## src/rtl/mem_port_arbiter.sv

```systemverilog
// mem_port_arbiter: shares one single-port memory between fetch and data
// stages, one access at a time, with a fixed-latency wait counter.
module mem_port_arbiter #(
   parameter int ADDR_WIDTH  = 32,
   parameter int DATA_WIDTH  = 32,
   parameter int MEM_LATENCY = 2
) (
   input  logic                  clk,
   input  logic                  rst,
   input  logic                  if_req,
   input  logic [ADDR_WIDTH-1:0] if_addr,
   output logic [DATA_WIDTH-1:0] if_rdata,
   output logic                  if_valid,
   input  logic                  d_req,
   input  logic                  d_we,
   input  logic [ADDR_WIDTH-1:0] d_addr,
   input  logic [DATA_WIDTH-1:0] d_wdata,
   output logic [DATA_WIDTH-1:0] d_rdata,
   output logic                  d_valid,
   output logic                  mem_en,
   output logic                  mem_we,
   output logic [ADDR_WIDTH-1:0] mem_addr,
   output logic [DATA_WIDTH-1:0] mem_wdata,
   input  logic [DATA_WIDTH-1:0] mem_rdata,
   output logic                  stall_f,
   output logic                  stall_m
);
   localparam int CW = $clog2(MEM_LATENCY + 1);

   typedef enum logic [1:0] {IDLE, ISSUE, WAIT, DONE} state_t;

   state_t        state;
   state_t        state_nxt;
   logic [CW-1:0] cnt;
   logic          gnt_d;
   logic          pick_d;
   logic          pick_i;
   logic          last_cyc;
   logic          grant;
   logic          load_cnt;
   logic          capture;

   // gnt_d doubles as last_grant: a tie goes to the port not served last
   assign pick_d   = d_req & (~if_req | ~gnt_d);
   assign pick_i   = if_req & ~pick_d;
   assign last_cyc = (cnt == CW'(1));

   assign stall_f = if_req & ~if_valid;
   assign stall_m = d_req & ~d_valid;

   always_ff @(posedge clk or posedge rst) begin
      if (rst) state <= IDLE;
      else     state <= state_nxt;
   end

   always_comb begin
      state_nxt = state;
      unique case (state)
         IDLE:    if (pick_d | pick_i) state_nxt = ISSUE;
         ISSUE:   state_nxt = WAIT;
         WAIT:    if (last_cyc) state_nxt = DONE;
         DONE:    state_nxt = IDLE;
         default: state_nxt = IDLE;
      endcase
   end

   always_comb begin
      grant    = 1'b0;
      load_cnt = 1'b0;
      capture  = 1'b0;
      unique case (state)
         IDLE:    grant    = pick_d | pick_i;
         ISSUE:   load_cnt = 1'b1;
         WAIT:    capture  = last_cyc;
         default: ;
      endcase
   end

   always_ff @(posedge clk or posedge rst) begin
      if (rst) begin
         cnt       <= '0;
         gnt_d     <= 1'b0;
         mem_en    <= 1'b0;
         mem_we    <= 1'b0;
         mem_addr  <= '0;
         mem_wdata <= '0;
         if_rdata  <= '0;
         d_rdata   <= '0;
         if_valid  <= 1'b0;
         d_valid   <= 1'b0;
      end else begin
         mem_en   <= grant;
         if_valid <= capture & ~gnt_d;
         d_valid  <= capture & gnt_d;
         if (grant) begin
            gnt_d    <= pick_d;
            mem_we   <= pick_d & d_we;
            mem_addr <= pick_d ? d_addr : if_addr;
            if (pick_d) mem_wdata <= d_wdata;
         end
         if (load_cnt)           cnt <= CW'(MEM_LATENCY);
         else if (state == WAIT) cnt <= cnt - 1'b1;
         // stores leave both read-data registers untouched
         if (capture && !mem_we) begin
            if (gnt_d) d_rdata  <= mem_rdata;
            else       if_rdata <= mem_rdata;
         end
      end
   end

endmodule

```

## config.mk

```make
export PLATFORM = asap7
export DESIGN_NAME = mem_port_arbiter
export DESIGN_NICKNAME = d
export VERILOG_FILES = /design/src/rtl/mem_port_arbiter.sv
export SDC_FILE = /design/constraint.sdc
export NUM_CORES = 1
export LEC_CHECK = 0
export BUFFER_PORTS_ARGS = -buffer_cell BUFx2_ASAP7_75t_R
export CORE_ASPECT_RATIO = 1.4
export CORE_MARGIN = 1
export CORE_UTILIZATION = 45
export CORNER = BC
export DETAILED_ROUTE_END_ITERATION = 8
export PLACE_DENSITY = 0.77
export SLEW_MARGIN = 25
export SYNTH_ARGS = -nofsm -noshare
export SYNTH_HDL_FRONTEND = slang
export SYNTH_SLANG_ARGS = --single-unit
```

## constraint.sdc

```tcl
# times in ps, capacitances in fF
create_clock -name clk -period 300 [get_ports clk]
set_input_delay 60 -clock clk [delete_from_list [all_inputs] [get_ports clk]]
set_output_delay 60 -clock clk [all_outputs]
set_load 3 [all_outputs]
```

# After elaboration in Yosys (flattened, before gate mapping)
# Cells that the tools add are included.
# Widths: inputs -> output; s select.
# word_totals
ff_bits	137
latch_bits	0
mem_bits_rw	0
romBits	0
mem_count	0
# classes
addsub	1
n_mul	0
bitwise_logic	14
n_mux	9
shift	0
n_reduce_logical	8
n_div	0
n_lt_le_gt_ge	0
n_eq_ne	6
# op_table
cell	n
$mux 32	1
$mux 2	4
$pmux 2 s4	1
$reduce_and 2->1	4
$and 1x1->1	7
$not 1->1	5
$eq 2x1->1 const B	2
$eq 2x2->1 const B	2
$ne 2x2->1 const B	2
$mux 1	3
$logic_not 2->1	1
$or 1x1->1	2
$reduce_bool 2->1	1
$sub 2x1->2 const B	1
$logic_and 1x1->1	1
$logic_not 1->1	1

# Longest topological paths before layout
# Gate-level depths: netlist of run 1.
# depth
word_depth	8
mapped_depth	7

# Least setup slack after synthesis of run 1
# Ideal clock, no wire load.
# synth_timing
path_type	register to register
from	reg gnt_d
to	reg mem_wdata[10]
path_buffers	3
stages_incl_launch_ff	8
t_arrival_ps	158.7
period_less_slack_ps	173.3
t_required_ps	285.3
slack_ps	126.7
path_cell_list	DFFASRHQNx1 BUFx6f INVx1 AO211x2 BUFx4f BUFx3 NAND2x1 OA21x2
# synth_via
elab_chain_len	8
# synth_rtl
item	line_no	rtl
start: declaration	35	logic gnt_d;
start signal: assignment	96	gnt_d <= pick_d;
$not 1->1 (no source line) *	--	
$or 1x1->1 *	44	assign pick_d = d_req & (~if_req | ~gnt_d);
$and 1x1->1 *	44	
$not 1->1	45	assign pick_i = if_req & ~pick_d;
$and 1x1->1	45	
$or 1x1->1	72	IDLE: grant = pick_d | pick_i;
$mux 1	71	unique case (state)
$reduce_and 2->1 (no source line) *	--	
end signal: assignment	99	if (pick_d) mem_wdata <= d_wdata;
end: declaration	23	output logic [DATA_WIDTH-1:0] mem_wdata,
# Every way passes the cells marked *; elsewhere a longest branch is shown, timed or not.
# A chain may end at the register's enable or synchronous reset.

# Worst setup path in the final report of run 1
# layout_timing
from	reg state[0]
to	reg d_rdata[5]
# layout_via
elab_chain_len	4
# layout_rtl
item	line_no	rtl
start: declaration	32	state_t state;
start signal: assignment	53	else state <= state_nxt;
$eq 2x2->1	71	
$mux 1	71	
$logic_and 1x1->1	104	if (capture && !mem_we) begin
$reduce_and 2->1 (no source line)	--	
end signal: assignment	105	if (gnt_d) d_rdata <= mem_rdata;
end: declaration	18	output logic [DATA_WIDTH-1:0] d_rdata,
# Every way passes these cells.

==> results.md, run 1 <==
* Avg WL per Cell at around 1.8 um
* Mapped cell area at about 94 sq um
* Avg Inst Size Synth at 0.148 sq um
* Ant diodes at 0
* Cell Pwr Density at ~32000 nW/um^2
* Max IR drop VDD at between 10 and 15 mV
* DRT antenna net count at 0
* Area leader, netlist: DFFASRHQNx1
* Core area at slightly above 200 sq um
* Num rows at 63
* Mapped Cells at 635
* M3 wire len at a little over 1 mm
* Post-synth top flop: DFFASRHQNx1
* Outcome: completed
* Final period util at 0.817
* Final hold slack at roughly 11 ps
* Post-synth top cells: INVx1 (140), DFFASRHQNx1 (137), OA21x2 (97)
* Final total power at a little over 4 mW
* Clk_skew at about 3.1 ps
* Setup Total Neg Slack at 0 ps
* Initial Util at 0.454
* Pin count of the biggest net entering global routing at 46
* Drt first pass iters at 4
* Maximum fanout along the worst path at 32
* Final setup vio count at 0
* M4 Wirelength at 275 um
* Most common cell in the netlist: INVx1
* RSZ-0062 raised after global routing: no
* Worst-Margin Slew at about 110 ps
* Area of the multi-input gates at around 31 sq um
* HPWL after DPL at approximately 1.6 mm
* Nets at roughly 1200
* CTS tree: built
* GP Congestion at around 0.55
* Yosys top cell area share at 0.553
* GRT Resource Usage Total at 0.0978
* Vias/cell at 5.95
* CP required at 346 ps
* Max Slew Vio Count at 0
* Relative slew slack at 0.643
* Synthesis-to-finish area growth at 34.1%
* Worst path arrival time at slightly below 300 ps
* Register area share after synthesis at 0.553
* Final min period at around 250 ps
* Post-Route WL at approximately 2.1 mm
* CP top delay family: simple AND/OR/NAND/NOR gates
* DRC at 0
* Worst-skew pair later-pin latency at between 60 and 70 ps
* Die Height at approximately 19 um
* Synth async-reset ratio at 1.00
* Vias in the first global route at a little under 7000
* Die ar. at around 270 sq um
* Worst Hold Class: in -> reg
* Critical Path Max Stage Delay at 66 ps
* Synth Register Bits at roughly 140
* Critical path buffers and inverters at 1
* # fillers at about 1100
* Final Hold Vio Count at 0
* Root Buffer: BUFx4
* Fraction of layout cells with a size suffix above 1 at 0.471
* Worst Setup End Kind: flop
* Initial drt markers at 160
* Max_cap viols at 0
* Kind of critical path: reg -> reg
* Detailed-route via count at between 6000 and 7000
* Htree depth at 4
* CP Launch Type: flop
* Placed Cells at between 1000 and 1500
* CTS clk-pin slew, worst paths at 12 ps
* Static Leakage at ~60 nW
* Post-route design area at roughly 130 sq um
* I/O pin count at ~270
* CTS sink count at 137
* Fmax at 4080 MHz
* Syn. warnings at 1
* Non-filler instance count after layout at ~1200
* First-pass GRT wire length at roughly 3.3 mm
* DRT M2 WL at roughly 650 um
* Top cells by area, synth: DFFASRHQNx1 (55%), OA21x2 (11%), INVx1 (6.5%), NAND2x1 (6.2%), OA22x2 (5.0%)
* GRT overflow at 0
* # port buffers at between 200 and 300
* Flip-flop and latch area at between 50 and 60 sq um
* Max clock buf depth at 2
* Placed inst area at between 100 and 150 sq um
* CTS Hold Bufs at 0
* Post-CTS Setup Bufs at 0
* CTS-repair resized insts at 0
* Critical path's slowest cell: DFFASRHQNx1
* DIE WIDTH at approximately 14 um
* Number of distinct library cells after synthesis at 29
* TritonCTS Buffers at 17
* Worst path cell trace: INVx4 -> OR5x1 -> NOR2x2 -> OA21x2
==> power breakdown <==
part	internal, mW	total, mW	switching [mW]
Clock	0.508	0.790	0.281
Combinational	0.915	1.86	0.949
Sequential	1.21	1.40	0.195
Total	2.63	4.06	1.43
==> kinds of logic (layout without fill, tap and decap cells) <==
| logic type | Yosys count | after routing | share of synthesized area |
|---|---|---|---|
| AO/OA/AOI/OAI | 170 | 170 | 0.196 |
| XOR/XNOR | 2 | 2 | 0.00342 |
| buffers and inverters | 182 | 452 | 0.111 |
| flip-flops | 137 | 137 | 0.553 |
| other | 1 | 137 | 0.000466 |
| AND/OR/NAND/NOR | 143 | 143 | 0.136 |
==> path summary, 6_finish.rpt <==
path / startpoint / endpoint / slack (ps) / cells after the start
setup reg to reg: state[0] / d_rdata[5] / 55 / 4
max in group asynchronous: rst / d_rdata[23] / 203 / 3
hold / removal: d_wdata[11] / mem_wdata[11] / 11 / 2
hold reg to reg: mem_wdata[27] / mem_wdata[27] / 48 / 2
min in group asynchronous: rst / mem_addr[2] / 17 / 2
setup / recovery: state[0] / d_rdata[5] / 55 / 4
==> routing by layer <==
layer,up-vias,part of all wire,global-route usage
M7,-,0,0
M6,0,0,0
M5,0,0.072,0.0498
M4,166,0.13,0.0551
M3,499,0.49,0.195
M2,3648,0.31,0.183
M1,2629,-,-
==> state kept, by name (all words and copies together), names as in the netlist <==
signal / count
d_rdata: 32
if_rdata: 32
mem_addr: 32
mem_wdata: 32
cnt: 2
state: 2
d_valid: 1
gnt_d: 1
if_valid: 1
mem_en: 1
mem_we: 1
==> through the flow <==
step                 util  setup WS [ps]
floorplan               -            117
global placement    0.581           63.0
detailed placement  0.581           60.6
CTS                 0.609           57.2
global route        0.609           45.3
finish              0.609           54.8
==> layout by cell type, fill, tap and decap left out, types with 30 or more instances in the layout <==
| cell type | n |
|---|---|
| AND2x2 | 38 |
| INVx1 | 139 |
| OR3x1 | 30 |
| NAND2x1 | 66 |
| OA22x2 | 32 |
| DFFASRHQNx1 | 137 |
| TIEHIx1 | 137 |
| AO21x1 | 37 |
| OA21x2 | 97 |
| BUFx2 | 267 |
==> cell type report <==
| type | instances | area share |
|---|---|---|
| clock buffers | 26 | 0.0422 |
| clock inverters | 6 | 0.00405 |
| inverters | 142 | 0.0500 |
| multi-input cells | 315 | 0.250 |
| flip-flops and latches | 137 | 0.413 |
| well taps | 126 | 0.0292 |
| tie cells | 137 | 0.0476 |
| repair buffers | 278 | 0.164 |
Note: power is estimated with default switching activity, not from simulation.
==> inputs of run 2 (changes only) <==
--- a/config.mk
+++ b/config.mk
@@ -11,7 +11,7 @@
 export CORE_UTILIZATION = 45
 export CORNER = BC
 export DETAILED_ROUTE_END_ITERATION = 8
-export PLACE_DENSITY = 0.77
+export PLACE_DENSITY = 0.74
 export SLEW_MARGIN = 25
 export SYNTH_ARGS = -nofsm -noshare
 export SYNTH_HDL_FRONTEND = slang
==> constraint.sdc (replaced) <==
# times in ps, capacitances in fF
create_clock -name clk -period 250 [get_ports clk]
set_input_delay 50 -clock clk [delete_from_list [all_inputs] [get_ports clk]]
set_output_delay 50 -clock clk [all_outputs]
set_load 3 [all_outputs]
==> run 2 against run 1 <==
Effect of this change:
- register-to-register slack worse by 21 ps
- combinational power increased by 22%
- non-clock buffer count grew 40
- hold slack worse by 8.0 ps
- clock power increased by 12%
- global-route usage is 0.14 points higher
- sequential share of layout area is 0.85 points lower
- critical path depth stayed put
- total power grew 19%
- count of clock-buffer cells in the layout is 1 higher
- die area stayed put
- critical endpoint is now if_rdata[1]
- largest power group unchanged
==> results.md, run 2 (same netlist as run 1, synthesis figures left out) <==
* Root Buffer: BUFx4
* Fmax at 4620 MHz (+13%)
* # port buffers at 266 (unchanged)
* Relative slew slack at 0.644 (+0.00124)
* CP Launch Type: flop
* Post-route design area at 128 sq um (+2.1%)
* Area of the multi-input gates at 31.5 sq um (unchanged)
* Post-CTS Setup Bufs at 0 (unchanged)
* Final setup vio count at 0 (unchanged)
* Internal power at 3.13 mW (+19%)
* Most common cell after layout, fill and taps aside: BUFx2
* Pin count of the biggest net entering global routing at 65 (+41%)
* Final hold slack at 3.23 ps (-8.01 ps)
* DIE WIDTH at 14.2 um (unchanged)
* Switching share of power at 0.353 (+0.00145)
* DRT M2 WL at 703 um (+8.3%)
* CTS clk-pin slew, worst paths at 11 ps (about the same)
* M3 wire len at 1.09 mm (+5.0%)
* CTS-repair resized insts at 0 (unchanged)
* Vias in the first global route at 6865 (+1.7%)
* RSZ-0062 raised after global routing: no
* CTS sink count at 137 (unchanged)
* CP required at 296 ps (-50 ps)
* Final Core Density at 0.622 (+0.0128)
* # fillers at 1112 (+5.3%)
* HPWL after DPL at 1.61 mm (+0.20%)
* Combinational power share at 0.469 (+0.010)
* Avg WL per Cell at 1.81 um (-0.22%)
* Clock power frac at 0.183 (-0.012)
* Post-Route WL at 2.18 mm (+3.1%)
* Max IR drop VDD at 12.7 mV (+17%)
* Max Slew Vio Count at 0 (unchanged)
* Critical path's slowest cell: DFFASRHQNx1
* Core area at 207 sq um (unchanged)
* Setup Total Neg Slack at 0 ps (unchanged)
* Max_cap viols at 0 (unchanged)
* DRT antenna net count at 0 (unchanged)
* Die Height at 19.1 um (unchanged)
* Final min period at 216 ps (-29.0 ps)
* M4 Wirelength at 261 um (-5.1%)
* First-pass GRT wire length at 3.39 mm (+2.0%)
* Worst path cell trace: OR5x2 -> BUFx6f -> NAND2x1 -> OA21x2
* Ant diodes at 0 (unchanged)
* Worst-Margin Slew at 114 ps (-0.397 ps)
* DRC at 0 (unchanged)
* Worst path arrival time at 262 ps (-29 ps)
* Net load switching power at 1.71 mW (+20%)
* Reg2Reg Setup Slack at 34 ps (-21 ps)
* Detailed-route via count at 7159 (+3.1%)
* Kind of critical path: reg -> reg
* Num rows at 63 (unchanged)
* Critical Path Max Stage Delay at 62 ps (-4 ps)
* Synthesis-to-finish area growth at 36.9%
* Vias/cell at 5.94 (-0.21%)
* CP top delay family: simple AND/OR/NAND/NOR gates
* Final period util at 0.865 (+0.0474)
* GRT Resource Usage Total at 0.0992 (+0.00145)
* GRT overflow at 0 (unchanged)
* Clk_skew at 3.47 ps (+0.332 ps)
* Worst Setup End Kind: flop
* Sequential share of power at 0.348 (+0.002)
* Fraction of layout cells with a size suffix above 1 at 0.490 (+0.0191)
* TritonCTS Buffers at 17 (unchanged)
* I/O pin count at 267 (unchanged)
* Initial drt markers at 201 (+26%)
* GP Congestion at 0.571 (+3.2%)
* Worst-skew pair later-pin latency at 62 ps (about the same)
* Max clock buf depth at 2 (unchanged)
* Critical path buffers and inverters at 1 (unchanged)
* Worst Hold Class: in -> reg
* Outcome: completed
* Nets at 1201 (+3.4%)
* Cell Pwr Density at 37600 nW/um^2 (+17%)
* Die ar. at 271 sq um (unchanged)
* Drt first pass iters at 3 (-1)
* Placed inst area at 121 sq um (+0.39%)
* Most frequent cells in the layout: BUFx2 (305), INVx1 (139), DFFASRHQNx1 (137), TIEHIx1 (137), OA21x2 (97)
* Initial Util at 0.454 (unchanged)
* Htree depth at 4 (unchanged)
* CTS tree: built
* Final Hold Vio Count at 0 (unchanged)
* Maximum fanout along the worst path at 64 (+100%)
* Flip-flop and latch area at 51.9 sq um (unchanged)
* Static Leakage at 61.2 nW (+2.6%)
## run 2: cell types whose count changed in the layout (fill, tap and decap cells not counted)
cell    before  now
INVx3        3    4
BUFx8        0    3
BUFx6f       4    6
BUFx2      267  305
INVx4        4    1
BUFx3        8   10
BUFx12       8    4
## run 2: layout make-up
| class | instances | area share |
|---|---|---|
| inverter | 142 | 0.0490 |
| clock buffer | 27 | 0.0393 |
| tie | 137 | 0.0466 |
| clock inverter | 4 | 0.00250 |
| sequential | 137 | 0.404 |
| multi-input combinational | 315 | 0.245 |
| timing repair buffer | 318 | 0.185 |
| tap | 126 | 0.0286 |
## run 2: repair_timing
action	CTS	global route
hold endpoints to repair	11	25
setup endpoints to repair	0	0
hold buffers	11	25
## run 2: worst paths after layout
check / startpoint / end / cells after the start
min in group asynchronous: rst / mem_addr[4] / 2
worst min register to register: mem_wdata[13] / mem_wdata[13] / 2
max in group asynchronous: rst / d_rdata[0] / 3
worst min-delay path: mem_rdata[17] / if_rdata[17] / 2
worst max register to register: state[1] / if_rdata[1] / 4
worst max-delay path: state[1] / if_rdata[1] / 4
## run 2: metal layers
metal | track usage | part of all wire
M7 | 0 | 0
M5 | 0.0474 | 0.058
M3 | 0.199 | 0.50
M4 | 0.0529 | 0.12
M6 | 0 | 0
M2 | 0.191 | 0.32
## run 2: power groups by stage
stage	Clock, mW	Sequential [mW]	Combinational, mW
floorplan	0	1.67	1.71
global placement	0	1.69	2.25
detailed placement	0	1.70	2.26
CTS	0.896	1.68	2.27
global route	0.919	1.70	2.37
finish	0.886	1.68	2.27
## run 2: stage by stage
stage | instances | setup slack, ps | power, mW
finish | 1206 | 33.8 | 4.83
global placement | 1139 | 47.2 | 3.94
global route | 1206 | 37.0 | 4.99
CTS | 1181 | 43.8 | 4.85
floorplan | 771 | 76.7 | 3.38
detailed placement | 1139 | 46.3 | 3.96
